### src/rtl/button_press_classifier_if.sv
// ============================================================================
// Module   : button_press_classifier_if
// Brief    : Debounced level in, press-event pulses/count out.
// Revision : 1.0 - initial release
// ============================================================================
`default_nettype none

interface button_press_classifier_if;
    logic       i_Debounced;
    logic       o_Press;
    logic       o_Short_Press;
    logic       o_Long_Press;
    logic       o_Held;
    logic       o_Double_Press;
    logic [7:0] o_Press_Count;

    // master: debounce filter / event consumer side
    modport master (
        output i_Debounced,
        input  o_Press, o_Short_Press, o_Long_Press, o_Held, o_Double_Press, o_Press_Count
    );

    // slave: the classifier itself
    modport slave (
        input  i_Debounced,
        output o_Press, o_Short_Press, o_Long_Press, o_Held, o_Double_Press, o_Press_Count
    );
endinterface

`default_nettype wire

### src/rtl/button_press_classifier.sv
// ============================================================================
// Module   : button_press_classifier
// Brief    : Counts presses and classifies them short/long (and double when
//            DOUBLE_PRESS_EN is defined). All outputs are registered.
// Revision : 1.0 - initial release
// ============================================================================
`default_nettype none

module button_press_classifier #(
    parameter int LONG_PRESS_CYCLES = 25_000_000,
    parameter int DOUBLE_GAP_CYCLES = 6_250_000
) (
    input  logic                          i_Clk,
    input  logic                          i_Rst_L,
    button_press_classifier_if.slave      bus
);

    localparam int c_MAX_CYCLES = (LONG_PRESS_CYCLES > DOUBLE_GAP_CYCLES) ?
                                  LONG_PRESS_CYCLES : DOUBLE_GAP_CYCLES;
    localparam int c_CNT_W      = $clog2(c_MAX_CYCLES) + 1;
    localparam logic [c_CNT_W-1:0] c_LONG = c_CNT_W'(LONG_PRESS_CYCLES);

    localparam logic [2:0] c_IDLE        = 3'd0;
    localparam logic [2:0] c_PRESSED     = 3'd1;
    localparam logic [2:0] c_LONG_HELD   = 3'd2;
`ifdef DOUBLE_PRESS_EN
    localparam logic [2:0] c_WAIT_SECOND = 3'd3;
    localparam logic [2:0] c_DBL_HELD    = 3'd4;
    localparam logic [c_CNT_W-1:0] c_GAP = c_CNT_W'(DOUBLE_GAP_CYCLES);
`endif

    logic [2:0]         r_state, w_state_nxt;
    logic [c_CNT_W-1:0] r_cnt, w_cnt_nxt, w_cnt_inc;
    logic               r_prev;
    logic               w_rise;

    logic w_press, w_short, w_long, w_held, w_double;
    logic r_press, r_short, r_long, r_held, r_double;
    logic [7:0] r_press_count;

    // Previous sample resets to 1 so a button held through reset is not a press
    assign w_rise    = bus.i_Debounced & ~r_prev;
    assign w_cnt_inc = r_cnt + 1'b1;

    always_ff @(posedge i_Clk or negedge i_Rst_L) begin
        if (!i_Rst_L) begin
            r_state       <= c_IDLE;
            r_cnt         <= '0;
            r_prev        <= 1'b1;
            r_press       <= 1'b0;
            r_short       <= 1'b0;
            r_long        <= 1'b0;
            r_held        <= 1'b0;
            r_double      <= 1'b0;
            r_press_count <= 8'd0;
        end else begin
            r_state       <= w_state_nxt;
            r_cnt         <= w_cnt_nxt;
            r_prev        <= bus.i_Debounced;
            r_press       <= w_press;
            r_short       <= w_short;
            r_long        <= w_long;
            r_held        <= w_held;
            r_double      <= w_double;
            r_press_count <= r_press_count + {7'd0, w_press};
        end
    end

    always_comb begin
        w_state_nxt = r_state;
        w_cnt_nxt   = r_cnt;
        case (r_state)
            c_IDLE: begin
                if (w_rise) begin
                    w_state_nxt = c_PRESSED;
                    w_cnt_nxt   = c_CNT_W'(1);
                end
            end
            c_PRESSED: begin
                if (bus.i_Debounced) begin
                    w_cnt_nxt = w_cnt_inc;
                    if (w_cnt_inc == c_LONG) w_state_nxt = c_LONG_HELD;
                end else begin
`ifdef DOUBLE_PRESS_EN
                    // Release sample is the first low sample of the gap
                    w_state_nxt = c_WAIT_SECOND;
                    w_cnt_nxt   = c_CNT_W'(1);
`else
                    w_state_nxt = c_IDLE;
`endif
                end
            end
            c_LONG_HELD: begin
                if (!bus.i_Debounced) w_state_nxt = c_IDLE;
            end
`ifdef DOUBLE_PRESS_EN
            c_WAIT_SECOND: begin
                if (bus.i_Debounced) begin
                    w_state_nxt = c_DBL_HELD;
                end else begin
                    w_cnt_nxt = w_cnt_inc;
                    if (w_cnt_inc == c_GAP) w_state_nxt = c_IDLE;
                end
            end
            c_DBL_HELD: begin
                if (!bus.i_Debounced) w_state_nxt = c_IDLE;
            end
`endif
            default: begin
                w_state_nxt = c_IDLE;
                w_cnt_nxt   = '0;
            end
        endcase
    end

    always_comb begin
        w_press  = (r_state == c_IDLE) && w_rise;
        w_long   = (r_state == c_PRESSED) && bus.i_Debounced && (w_cnt_inc == c_LONG);
        w_held   = w_long || ((r_state == c_LONG_HELD) && bus.i_Debounced);
        w_short  = 1'b0;
        w_double = 1'b0;
`ifdef DOUBLE_PRESS_EN
        if (r_state == c_WAIT_SECOND) begin
            w_press  = bus.i_Debounced;
            w_double = bus.i_Debounced;
            w_short  = !bus.i_Debounced && (w_cnt_inc == c_GAP);
        end
`else
        w_short  = (r_state == c_PRESSED) && !bus.i_Debounced;
`endif
    end

    assign bus.o_Press        = r_press;
    assign bus.o_Short_Press  = r_short;
    assign bus.o_Long_Press   = r_long;
    assign bus.o_Held         = r_held;
    assign bus.o_Press_Count  = r_press_count;
`ifdef DOUBLE_PRESS_EN
    assign bus.o_Double_Press = r_double;
`else
    assign bus.o_Double_Press = 1'b0;
`endif

endmodule

`default_nettype wire

### src/flat_wrapper.sv
// flat-port wrapper written by rule: the top's interface ports become plain ports
module button_press_classifier_flat 
#(
    parameter int LONG_PRESS_CYCLES = 25_000_000,
    parameter int DOUBLE_GAP_CYCLES = 6_250_000
)
  (i_Clk, i_Rst_L, bus_i_Debounced, bus_o_Press, bus_o_Short_Press, bus_o_Long_Press, bus_o_Held, bus_o_Double_Press, bus_o_Press_Count);
  button_press_classifier_if bus_i ();
  input  logic i_Clk;
  input  logic i_Rst_L;
  input wire logic [$bits(bus_i.i_Debounced)-1:0] bus_i_Debounced;
  output wire logic [$bits(bus_i.o_Press)-1:0] bus_o_Press;
  output wire logic [$bits(bus_i.o_Short_Press)-1:0] bus_o_Short_Press;
  output wire logic [$bits(bus_i.o_Long_Press)-1:0] bus_o_Long_Press;
  output wire logic [$bits(bus_i.o_Held)-1:0] bus_o_Held;
  output wire logic [$bits(bus_i.o_Double_Press)-1:0] bus_o_Double_Press;
  output wire logic [$bits(bus_i.o_Press_Count)-1:0] bus_o_Press_Count;
  assign bus_i.i_Debounced = bus_i_Debounced;
  assign bus_o_Press = bus_i.o_Press;
  assign bus_o_Short_Press = bus_i.o_Short_Press;
  assign bus_o_Long_Press = bus_i.o_Long_Press;
  assign bus_o_Held = bus_i.o_Held;
  assign bus_o_Double_Press = bus_i.o_Double_Press;
  assign bus_o_Press_Count = bus_i.o_Press_Count;
  button_press_classifier #(.LONG_PRESS_CYCLES(LONG_PRESS_CYCLES), .DOUBLE_GAP_CYCLES(DOUBLE_GAP_CYCLES)) u_core (.i_Clk(i_Clk), .i_Rst_L(i_Rst_L), .bus(bus_i));
endmodule
### config.mk
export PLATFORM = ihp-sg13g2
export DESIGN_NAME = button_press_classifier_flat
export DESIGN_NICKNAME = d
export VERILOG_FILES = /design/src/rtl/button_press_classifier_if.sv /design/src/rtl/button_press_classifier.sv /design/src/flat_wrapper.sv
export SDC_FILE = /design/constraint.sdc
export NUM_CORES = 1
export LEC_CHECK = 0
export BUFFER_PORTS_ARGS = -buffer_cell sg13g2_buf_2
export CORE_ASPECT_RATIO = 1.75
export CORE_UTILIZATION = 55
export CTS_BUF_LIST = sg13g2_buf_8
export CTS_CLUSTER_DIAMETER = 50
export DETAILED_ROUTE_END_ITERATION = 10
export PLACE_DENSITY_LB_ADDON = 0.3
export SLEW_MARGIN = 25
export SYNTH_ARGS = -nofsm -noshare
export SYNTH_HDL_FRONTEND = slang
export SYNTH_SLANG_ARGS = --single-unit
### constraint.sdc
create_clock -name i_Clk -period 1.3 [get_ports i_Clk]
set_clock_uncertainty 0.05 [all_clocks]
set_input_delay 0.13 -clock i_Clk [delete_from_list [all_inputs] [get_ports i_Clk]]
set_output_delay 0.13 -clock i_Clk [all_outputs]
set_load 0.05 [all_outputs]
==> impl_results.md, run 1 <==
- Outcome: finished, final reports clean
- Reg2reg setup slack: 0.05 ns
- Post-synth net total: 225
- Clock transition at path regs: 0.03 ns
- FP Rows: 28
- # port buffers: 14
- GRT overflow: 0
- Worst-case vdd ir drop: 4.84 mV
- Placed cells: 274
- Synth unique cells: 31
- Die ar.: 14100 sq um
- Synthesis Warnings: 1
- Largest delay share family, worst path: simple AND/OR/NAND/NOR gates
- Die Span Y: 145 um
- Max_slew headroom: 89.2%
- Critical Path Slowest Stage Cell: dfrbpq_1
- CTS Hold Bufs: 0
- Final setup fails: 0
- Antenna cells: 0
- Clk buf depth: 2
- Routed WL per cell: 21.9 um
- Gr usage total: 7.07%
- Fin. max-slew vios: 0
- Critical path cell sequence: nand3_1 -> buf_1 -> nor4_2 -> buf_2 -> and4_1 -> nand3b_1 -> a21oi_1
- Largest net degree at the start of global routing: 9
- Post-DRT Antenna Nets: 0
- Hold EP: u_core.bus.o_Short_Press$_DFF_PN0_
- Max stage delay on crit path: 0.18 ns
- Crit-path max FO: 5
- Placed standard-cell area: 4190 sq um
- Hold_sp: bus_i_Debounced
- Hold/Removal Path Class: input port to flop
- Fraction of final layout cells sized beyond drive strength 1: 13.8%
- CTS Sinks: 41
- R2R depth: 7
- Die Span X: 97.6 um
- Tcrit/Tclk final: 96.2%
- Hold depth: 2
- DRC errors left: 0
- Post-Route WL: 6510 um
- Mean post-synth cell area: 17.0 sq um
- CTS root buf: buf_8
- Initial core utilization: 57.5%
- Arrival @ worst endpoint: 1.25 ns
- Cell Pwr Density: 717 nW/um^2
- Design Area, Final: 4530 sq um
- MaxCap Viol Count: 0
- Worst-Skew Late Latency: 0.17 ns
- Lkg Pwr: 0.151 uW
- N_taps: 0
- Starting DRT DRC Count: 114
- Fillers: 318
- Routed Metal4 length: 478 um
- Finished Layout Cells: 297
- Fin Hold WS: 0.0601 ns
- Slew @ Worst Pin: 0.270 ns
- R2R Path End: u_core.r_cnt[24]$_DFFE_PN0P_
- Worst EP required: 1.30 ns
- CP Capture Type: flop
- Register area share after synthesis: 53.3%
- Synth-to-layout area growth: 20.3%
- Post-synthesis cell count: 222
- Fmax: 800 MHz
- CTS H-tree lvls: 3
- Fin nets: 295
- Final hold violation count: 0
- Critical path class: flop to flop
- Reg-to-Reg Start: u_core.r_cnt[11]$_DFFE_PN0P_
- Via count: 1797
- Max-fanout violation count: 0
- DP HPWL: 5070 um
- Vias in the first global route: 1744
- Vias per Instance: 6.05
- Initial antenna violation count: 0
- Setup_tns: 0 ns
- Core ar.: 6550 sq um
- Ports: 16
- Mapped Area: 3770 sq um
- Final min period: 1.25 ns
- Drt pass-1 iters: 4
- Metal3 Routed Length: 2210 um
- DRT Metal2 WL: 3820 um
- Crit path buf inv count: 2
- CTS tree: done
- Critical Path Start Type: flop
- First-pass GRT wire length: 10800 um
- Flops & latches, synth: 41
- Post-layout util: 69.2%
- GP Congestion: 0.452
- CTS Buf Count: 9
- RSZ-0062 raised after global routing: yes
cell usage in the layout (no fill, tap or decap), types with 3 or more instances in the layout:
cell / n
nor3_1: 8
nand3_1: 16
buf_1: 44
a21oi_1: 14
xor2_1: 11
inv_1: 15
nor4_1: 3
nand4_1: 11
o21ai_1: 15
dfrbpq_1: 41
xnor2_1: 10
nor2_1: 20
nor4_2: 5
buf_8: 10
nand2_1: 24
and4_1: 3
and2_1: 5
buf_2: 22
how the worst max path moves through the flow:
stage | startpoint | endpoint | slack (ns) | cells after the start
floorplan | u_core.bus.o_Press_Count[0]$_DFF_PN0_ | u_core.bus.o_Press_Count[7]$_DFF_PN0_ | 0.01 | 5
global placement | u_core.r_cnt[7]$_DFFE_PN0P_ | u_core.bus.o_Long_Press$_DFF_PN0_ | 0.03 | 7
detailed placement | u_core.r_cnt[7]$_DFFE_PN0P_ | u_core.bus.o_Long_Press$_DFF_PN0_ | -0.006 | 7
CTS | u_core.r_cnt[7]$_DFFE_PN0P_ | u_core.bus.o_Long_Press$_DFF_PN0_ | 0.001 | 7
global route | u_core.r_cnt[9]$_DFFE_PN0P_ | u_core.r_cnt[24]$_DFFE_PN0P_ | -0.03 | 7
finish | u_core.r_cnt[11]$_DFFE_PN0P_ | u_core.r_cnt[24]$_DFFE_PN0P_ | 0.05 | 7
Yosys cell counts, drive strengths merged:
cell	number	area, sq um
a22oi	2	21.7
xnor2	10	145
nor2b	2	18.1
inv	9	49.0
and3	1	12.7
nor2	20	145
nor4	8	109
nand2b	2	18.1
nand2	25	181
or3	1	12.7
tielo	1	7.26
nand3	16	145
buf	8	67.1
and2	5	45.4
a21oi	14	127
nand3b	1	12.7
a221oi	1	14.5
or2	2	18.1
o21ai	15	136
nand4	11	120
a21o	1	12.7
xor2	11	160
and4	3	43.5
nor3	8	72.6
mux2	1	18.1
or4	3	47.2
dfrbpq	41	2010
per-stage QoR:
stage / total power [uW] / setup WS [ns]
6_report: 3250 / 0.0497
3_3_place_gp: 2400 / 0.0263
5_1_grt: 3380 / -0.0316
3_5_place_dp: 2410 / -0.00639
2_1_floorplan: 2240 / 0.0105
4_1_cts: 3270 / 0.00126
power by group:
part	internal, uW	switching [uW]	total (uW)
Combinational	138	291	429
Clock	524	329	853
Sequential	1890	84.6	1970
layer usage:
layer | track usage (%) | vias to the layer above | share of wire [%]
Metal1 | - | 958 | -
Metal2 | 20.8 | 764 | 59
Metal3 | 8.78 | 75 | 34
Metal4 | 0 | 0 | 7.3
Metal5 | 0 | - | 0
final cells by class:
type | count | area (sq um) | share of cell area (%)
Clock buffer | 9 | 212 | 4.68
Clock inverter | 7 | 38.1 | 0.841
Inverter | 9 | 50.8 | 1.12
Multi-Input combinational cell | 163 | 1670 | 36.9
Sequential cell | 41 | 2010 | 44.3
Tie cell | 1 | 7.26 | 0.160
Timing Repair Buffer | 67 | 543 | 12.0
cells by family after synthesis:
group	synth area share [%]
compound gates	8.28
xor+xnor	8.09
buf+inv	3.08
flops	53.3
mux	0.481
other cells	0.193
simple gates	26.6
sequential cells by signal (all words and copies together), names as in the netlist:
signal / count
u_core.r_prev: 1
u_core.bus.o_Press_Count: 8
u_core.bus.o_Short_Press: 1
u_core.bus.o_Press: 1
u_core.r_cnt: 26
u_core.bus.o_Long_Press: 1
u_core.r_state: 2
u_core.bus.o_Held: 1
repair_timing:
| action | 4_1_cts | 5_1_grt |
|---|---|---|
| pin swaps | 1 | 6 |
| setup buffers | 0 | 7 |
| setup endpoints to repair | 2 | 17 |
| resized for setup | 1 | 6 |
No activity file was read; power rests on OpenSTA's default activity.
==> run 2: changes to the inputs <==
Settings changed: HOLD_SLACK_MARGIN set to 0.08.
==> run 2 against run 1 <==
Compared with the run above: worst hold slack improved by 0.081 ns; global-route usage is essentially flat; final cell count increased by 0.34%; clock power barely moved; worst setup slack improved by 0.0072 ns.
==> impl_results.md, run 2 (synthesis results as in run 1) <==
- Outcome: finished, final reports clean
- Routed WL per cell: 22.0 um (+0.46%)
- Post-layout util: 69.4% (+0.25 points)
- Fillers: 317 (-0.31%)
- R2R Path End: u_core.r_cnt[24]$_DFFE_PN0P_
- Gr usage total: 7.08% (+0.0074 points)
- Worst-case vdd ir drop: 4.79 mV (-0.92%)
- RSZ-0062 raised after global routing: yes
- Initial core utilization: 57.5% (unchanged)
- Biggest register: u_core.r_cnt
- Max_slew headroom: 89.2% (about the same)
- CP Capture Type: flop
- Core ar.: 6550 sq um (unchanged)
- Clock transition at path regs: 0.03 ns (about the same)
- Final min period: 1.24 ns (-0.00723 ns)
- Die ar.: 14100 sq um (unchanged)
- Critical Path Start Type: flop
- Commonest non-fill, non-tap cell in the layout: buf_1
- Ports: 16 (unchanged)
- CTS root buf: buf_8
- Fin Hold WS: 0.141 ns (+0.0812 ns)
- Slew @ Worst Pin: 0.272 ns (+0.00192 ns)
- Fraction of final layout cells sized beyond drive strength 1: 13.8% (-0.046 points)
- Max FFs per register: 26 (unchanged)
- FP Rows: 28 (unchanged)
- Starting DRT DRC Count: 85 (-25%)
- Final Power: 3250 uW (about the same)
- Critical path class: flop to flop
- Lkg Pwr: 0.150 uW (-0.52%)
- Final setup fails: 0 (unchanged)
- Reg2reg setup slack: 0.06 ns (about the same)
- Arrival @ worst endpoint: 1.24 ns (about the same)
- Fin nets: 296 (+0.34%)
- Setup WS pre-CTS: -0.00639 ns (unchanged)
- Cell Pwr Density: 715 nW/um^2 (-0.35%)
- DP HPWL: 5070 um (unchanged)
- N_taps: 0 (unchanged)
- Vias in the first global route: 1750 (+0.34%)
- Hold_sp: bus_i_Debounced
- GP Congestion: 0.452 (unchanged)
- Via count: 1757 (-2.2%)
- Initial antenna violation count: 0 (unchanged)
- Antenna cells: 0 (unchanged)
- Hold EP: u_core.r_prev$_DFF_PN1_
- Drt pass-1 iters: 4 (unchanged)
- Worst-Skew Late Latency: 0.17 ns (about the same)
- GRT overflow: 0 (unchanged)
- CTS H-tree lvls: 3 (unchanged)
- MaxCap Viol Count: 0 (unchanged)
- Die Span X: 97.6 um (unchanged)
- Most frequent cells in the layout: buf_1 (44), dfrbpq_1 (41), nand2_1 (24), buf_2 (22), nor2_1 (20)
- Reg-to-Reg Start: u_core.r_cnt[11]$_DFFE_PN0P_
- Largest net degree at the start of global routing: 9 (unchanged)
- Final hold violation count: 0 (unchanged)
- Worst EP required: 1.30 ns (about the same)
- CTS Sinks: 41 (unchanged)
- Die Span Y: 145 um (unchanged)
- Fin. max-slew vios: 0 (unchanged)
- First-pass GRT wire length: 10800 um (+0.13%)
- Fmax: 804 MHz (+0.58%)
- Synth-to-layout area growth: 20.7%
- Worst Setup SP: u_core.r_cnt[11]$_DFFE_PN0P_
- Hold/Removal Path Class: input port to flop
- Crit-path max FO: 5 (unchanged)
- Tcrit/Tclk final: 95.6% (-0.56 points)
- DRC errors left: 0 (unchanged)
- Clk buf depth: 2 (unchanged)
- Post-Route WL: 6560 um (+0.80%)
- CTS Buf Count: 9 (unchanged)
- CTS tree: done
- # port buffers: 14 (unchanged)
- Vias per Instance: 5.90 (-2.6%)
- Max-fanout violation count: 0 (unchanged)
- Final worst slack: 0.0570 ns (+0.00723 ns)
- Post-DRT Antenna Nets: 0 (unchanged)
- Hold depth: 2 (unchanged)
- R2R depth: 7 (unchanged)
run 2: changes by cell type in the layout (fill, tap and decap cells not counted):
| cell | before | now |
|---|---|---|
| dlygate4sd3_1 | 0 | 1 |
run 2: per-layer routing:
metal   GRT usage, %  wire length (um)  vias up
Metal1             -                 -      963
Metal2          20.8              4040      748
Metal3          8.81              2240       46
Metal4             0               278        0
Metal5             0                 0        -
run 2: final cells by class:
class / instances / area [sq um] / area share [%]
inverters: 9 / 50.8 / 1.12
tie cells: 1 / 7.26 / 0.160
clock inverters: 7 / 38.1 / 0.838
flip-flops and latches: 41 / 2010 / 44.2
clock buffers: 9 / 212 / 4.67
multi-input cells: 163 / 1670 / 36.8
repair buffers: 68 / 559 / 12.3
run 2: repair_timing:
item,4_1_cts,5_1_grt
endpoints found under the setup margin,2,17
hold endpoints to repair,1,0
setup buffers,0,7
hold buffers,1,0
gates resized for setup,1,6
pin swaps,1,6
run 2: worst max-delay path: stages (launching register included):
cell and delay, ns:
dfrbpq_1 0.18, nand3_1 0.15, buf_1 0.11, nor4_2 0.15, buf_2 0.13, and4_1 0.18, nand3b_1 0.09, a21oi_1 0.07
run 2: power by group:
part,switching (uW),internal [uW]
sequential,84.9,1890
combinational,292,140
clock,326,524
total,702,2550
run 2: how the worst max path moves through the flow:
stage,to,slack [ns],cells past startpoint
floorplan,u_core.bus.o_Press_Count[7]$_DFF_PN0_,0.01,5
global placement,u_core.bus.o_Long_Press$_DFF_PN0_,0.03,7
detailed placement,u_core.bus.o_Long_Press$_DFF_PN0_,-0.006,7
CTS,u_core.bus.o_Long_Press$_DFF_PN0_,0.001,7
global route,u_core.r_cnt[24]$_DFFE_PN0P_,-0.03,7
finish,u_core.r_cnt[24]$_DFFE_PN0P_,0.06,7
run 2: metrics by stage:
step / TNS, ns / cells / area, sq um
after floorplan: 0 / 222 / 3770
after global placement: 0 / 274 / 4190
after detailed placement: -0.00639 / 274 / 4190
after CTS: 0 / 291 / 4460
after global routing: -0.0565 / 298 / 4550
final: 0 / 298 / 4550
==> run 3: changes to the inputs <==
Settings changed: CELL_PAD_IN_SITES_DETAIL_PLACEMENT set to 0, CELL_PAD_IN_SITES_GLOBAL_PLACEMENT set to 1, CORE_UTILIZATION 55 to 44.
==> run 3 against run 2 <==
Compared with the run above: clock power up 2.5%; final area up 1.3%; critical path depth unchanged; worst setup slack better by 0.010 ns; core utilization down 15 points; sequential share of layout area down 0.52 points; die area up 17%; worst hold slack better by 0.034 ns; routed wire length up 9.0%; register-to-register slack about the same; largest power group unchanged; highest routed layer unchanged.
==> impl_results.md, run 3 (synthesis results as in run 1) <==
- FP Rows: 32 (+14%)
- Critical path class: flop to flop
- Largest net degree at the start of global routing: 9 (unchanged)
- Fmax: 811 MHz (+0.85%)
- N_taps: 0 (unchanged)
- Worst-Skew Late Latency: 0.17 ns (about the same)
- DRC errors left: 0 (unchanged)
- Initial antenna violation count: 0 (unchanged)
- Cell mode on critical path: buf_2
- GP Congestion: 0.448 (-0.93%)
- Worst-case vdd ir drop: 4.76 mV (-0.73%)
- Via count: 1829 (+4.1%)
- Critical path cell sequence: nand4_1 -> buf_2 -> nor4_2 -> buf_2 -> nand3_1 -> or2_1 -> a21oi_2
- Final Power: 3290 uW (+1.1%)
- Crit-path max FO: 7 (+2)
- Max-fanout violation count: 0 (unchanged)
- Tcrit/Tclk final: 94.8% (-0.81 points)
- Cell Pwr Density: 714 nW/um^2 (-0.16%)
- Clock transition at path regs: 0.03 ns (about the same)
- CTS root buf: buf_8
- Starting DRT DRC Count: 127 (+49%)
- Lkg Pwr: 0.258 uW (+72%)
- Critical Path Start Type: flop
- Crit path buf inv count: 2 (unchanged)
- CTS tree: done
- Vias per Instance: 6.06 (+2.7%)
- Die Span Y: 157 um (+8.9%)
- Routed WL per cell: 23.7 um (+7.6%)
- Placed standard-cell area: 4220 sq um (+0.78%)
- Core ar.: 8420 sq um (+28%)
- CP Capture Type: flop
- Most frequent cells in the layout: buf_1 (40), dfrbpq_1 (40), buf_2 (28), nand2_1 (24), nor2_1 (20)
- CTS Sinks: 41 (unchanged)
- Gr usage total: 6.69% (-0.39 points)
- Final min period: 1.23 ns (-0.0105 ns)
- GRT overflow: 0 (unchanged)
- DP HPWL: 5450 um (+7.5%)
- Drt pass-1 iters: 4 (unchanged)
- CTS Buf Count: 9 (unchanged)
- Final hold violation count: 0 (unchanged)
- Max FFs per register: 26 (unchanged)
- MaxCap Viol Count: 0 (unchanged)
- Outcome: finished, final reports clean
- Worst EP required: 1.30 ns (about the same)
- Max stage delay on crit path: 0.18 ns (about the same)
- Hold/Removal Path Class: input port to flop
- Biggest register: u_core.r_cnt
- Fin nets: 300 (+1.4%)
- CTS H-tree lvls: 3 (unchanged)
- Final setup fails: 0 (unchanged)
- Post-DRT Antenna Nets: 0 (unchanged)
- Arrival @ worst endpoint: 1.23 ns (about the same)
- Die Span X: 105 um (+7.6%)
- Setup WS pre-CTS: -0.0133 ns (-0.00696 ns)
- Fraction of final layout cells sized beyond drive strength 1: 17.2% (+3.5 points)
- Ports: 16 (unchanged)
- Post-Route WL: 7160 um (+9.0%)
- Slew @ Worst Pin: 0.235 ns (-0.0369 ns)
- First-pass GRT wire length: 11500 um (+6.7%)
- Critical Path Slowest Stage Cell: dfrbpq_1
- Final worst slack: 0.0674 ns (+0.0105 ns)
- # port buffers: 14 (unchanged)
- Fin. max-slew vios: 0 (unchanged)
- Initial core utilization: 44.8% (-13 points)
- Antenna cells: 0 (unchanged)
- Largest delay share family, worst path: simple AND/OR/NAND/NOR gates
- Fin Hold WS: 0.175 ns (+0.0336 ns)
- Max_slew headroom: 90.6% (+1.5 points)
- RSZ-0062 raised after global routing: yes
- Design Area, Final: 4610 sq um (+1.3%)
- Clk buf depth: 2 (unchanged)
- Die ar.: 16500 sq um (+17%)
- Synth-to-layout area growth: 22.2%
- Post-layout util: 54.7% (-15 points)
- Vias in the first global route: 1758 (+0.46%)
[run 3: changes by cell type in the layout (fill, tap and decap cells not counted), moves of 2 or more]
| cell | delta |
|---|---|
| a21oi_1 | -2 |
| a21oi_2 | +2 |
| buf_1 | -4 |
| buf_2 | +6 |
| buf_4 | +3 |
[run 3: power by group]
part / total (uW) / internal, uW / switching [uW]
sequential: 1960 / 1890 / 70.9
clock: 871 / 524 / 346
combinational: 462 / 151 / 311
total: 3290 / 2560 / 728
[run 3: layer usage]
layer	global-route usage, %	wire length (um)	vias up
Metal5	0	0	-
Metal1	-	-	967
Metal4	0	509	0
Metal3	7.99	2470	50
Metal2	20.4	4170	812
[run 3: what timing repair did]
action / in CTS / in global routing
hold buffers: 1 / 0
endpoints found under the setup margin: 3 / 18
gates resized for setup: 0 / 14
pin swaps: 1 / 9
endpoints found under the hold margin: 1 / 0
setup buffers: 1 / 6
[run 3: path summary, 6_finish.rpt]
path / from / endpoint / slack (ns) / cells past startpoint
hold reg to reg: u_core.bus.o_Press_Count[7]$_DFF_PN0_ / u_core.bus.o_Press_Count[7]$_DFF_PN0_ / 0.23 / 1
setup / recovery: u_core.r_cnt[5]$_DFFE_PN0P_ / u_core.r_cnt[20]$_DFFE_PN0P_ / 0.07 / 7
min in group asynchronous: i_Rst_L / u_core.r_cnt[20]$_DFFE_PN0P_ / 0.18 / 1
setup reg to reg: u_core.r_cnt[5]$_DFFE_PN0P_ / u_core.r_cnt[20]$_DFFE_PN0P_ / 0.07 / 7
hold / removal: bus_i_Debounced / u_core.r_prev$_DFF_PN1_ / 0.17 / 3
max in group asynchronous: i_Rst_L / u_core.r_state[1]$_DFFE_PN0P_ / 0.68 / 3
[run 3: final cells by class]
class	count	area, sq um
Clock inverter	7	38.1
Sequential cell	41	2010
Inverter	9	49.0
Tie cell	1	7.26
Fill cell	482	3810
Timing Repair Buffer	72	604
Clock buffer	9	212
Multi-Input combinational cell	163	1690
[run 3: worst register-to-register path: cells and delay by family (launching register included)]
kind	cells	stage delay (ns)
flops	1	0.18
simple gates	4	0.53
buf+inv	2	0.29
compound gates	1	0.06
[run 3: stage by stage]
stage | TNS, ns | std cells
after floorplan | 0 | 222
after global placement | 0 | 278
after detailed placement | -0.0223 | 278
after CTS | 0 | 296
after global routing | -0.101 | 302
final | 0 | 302
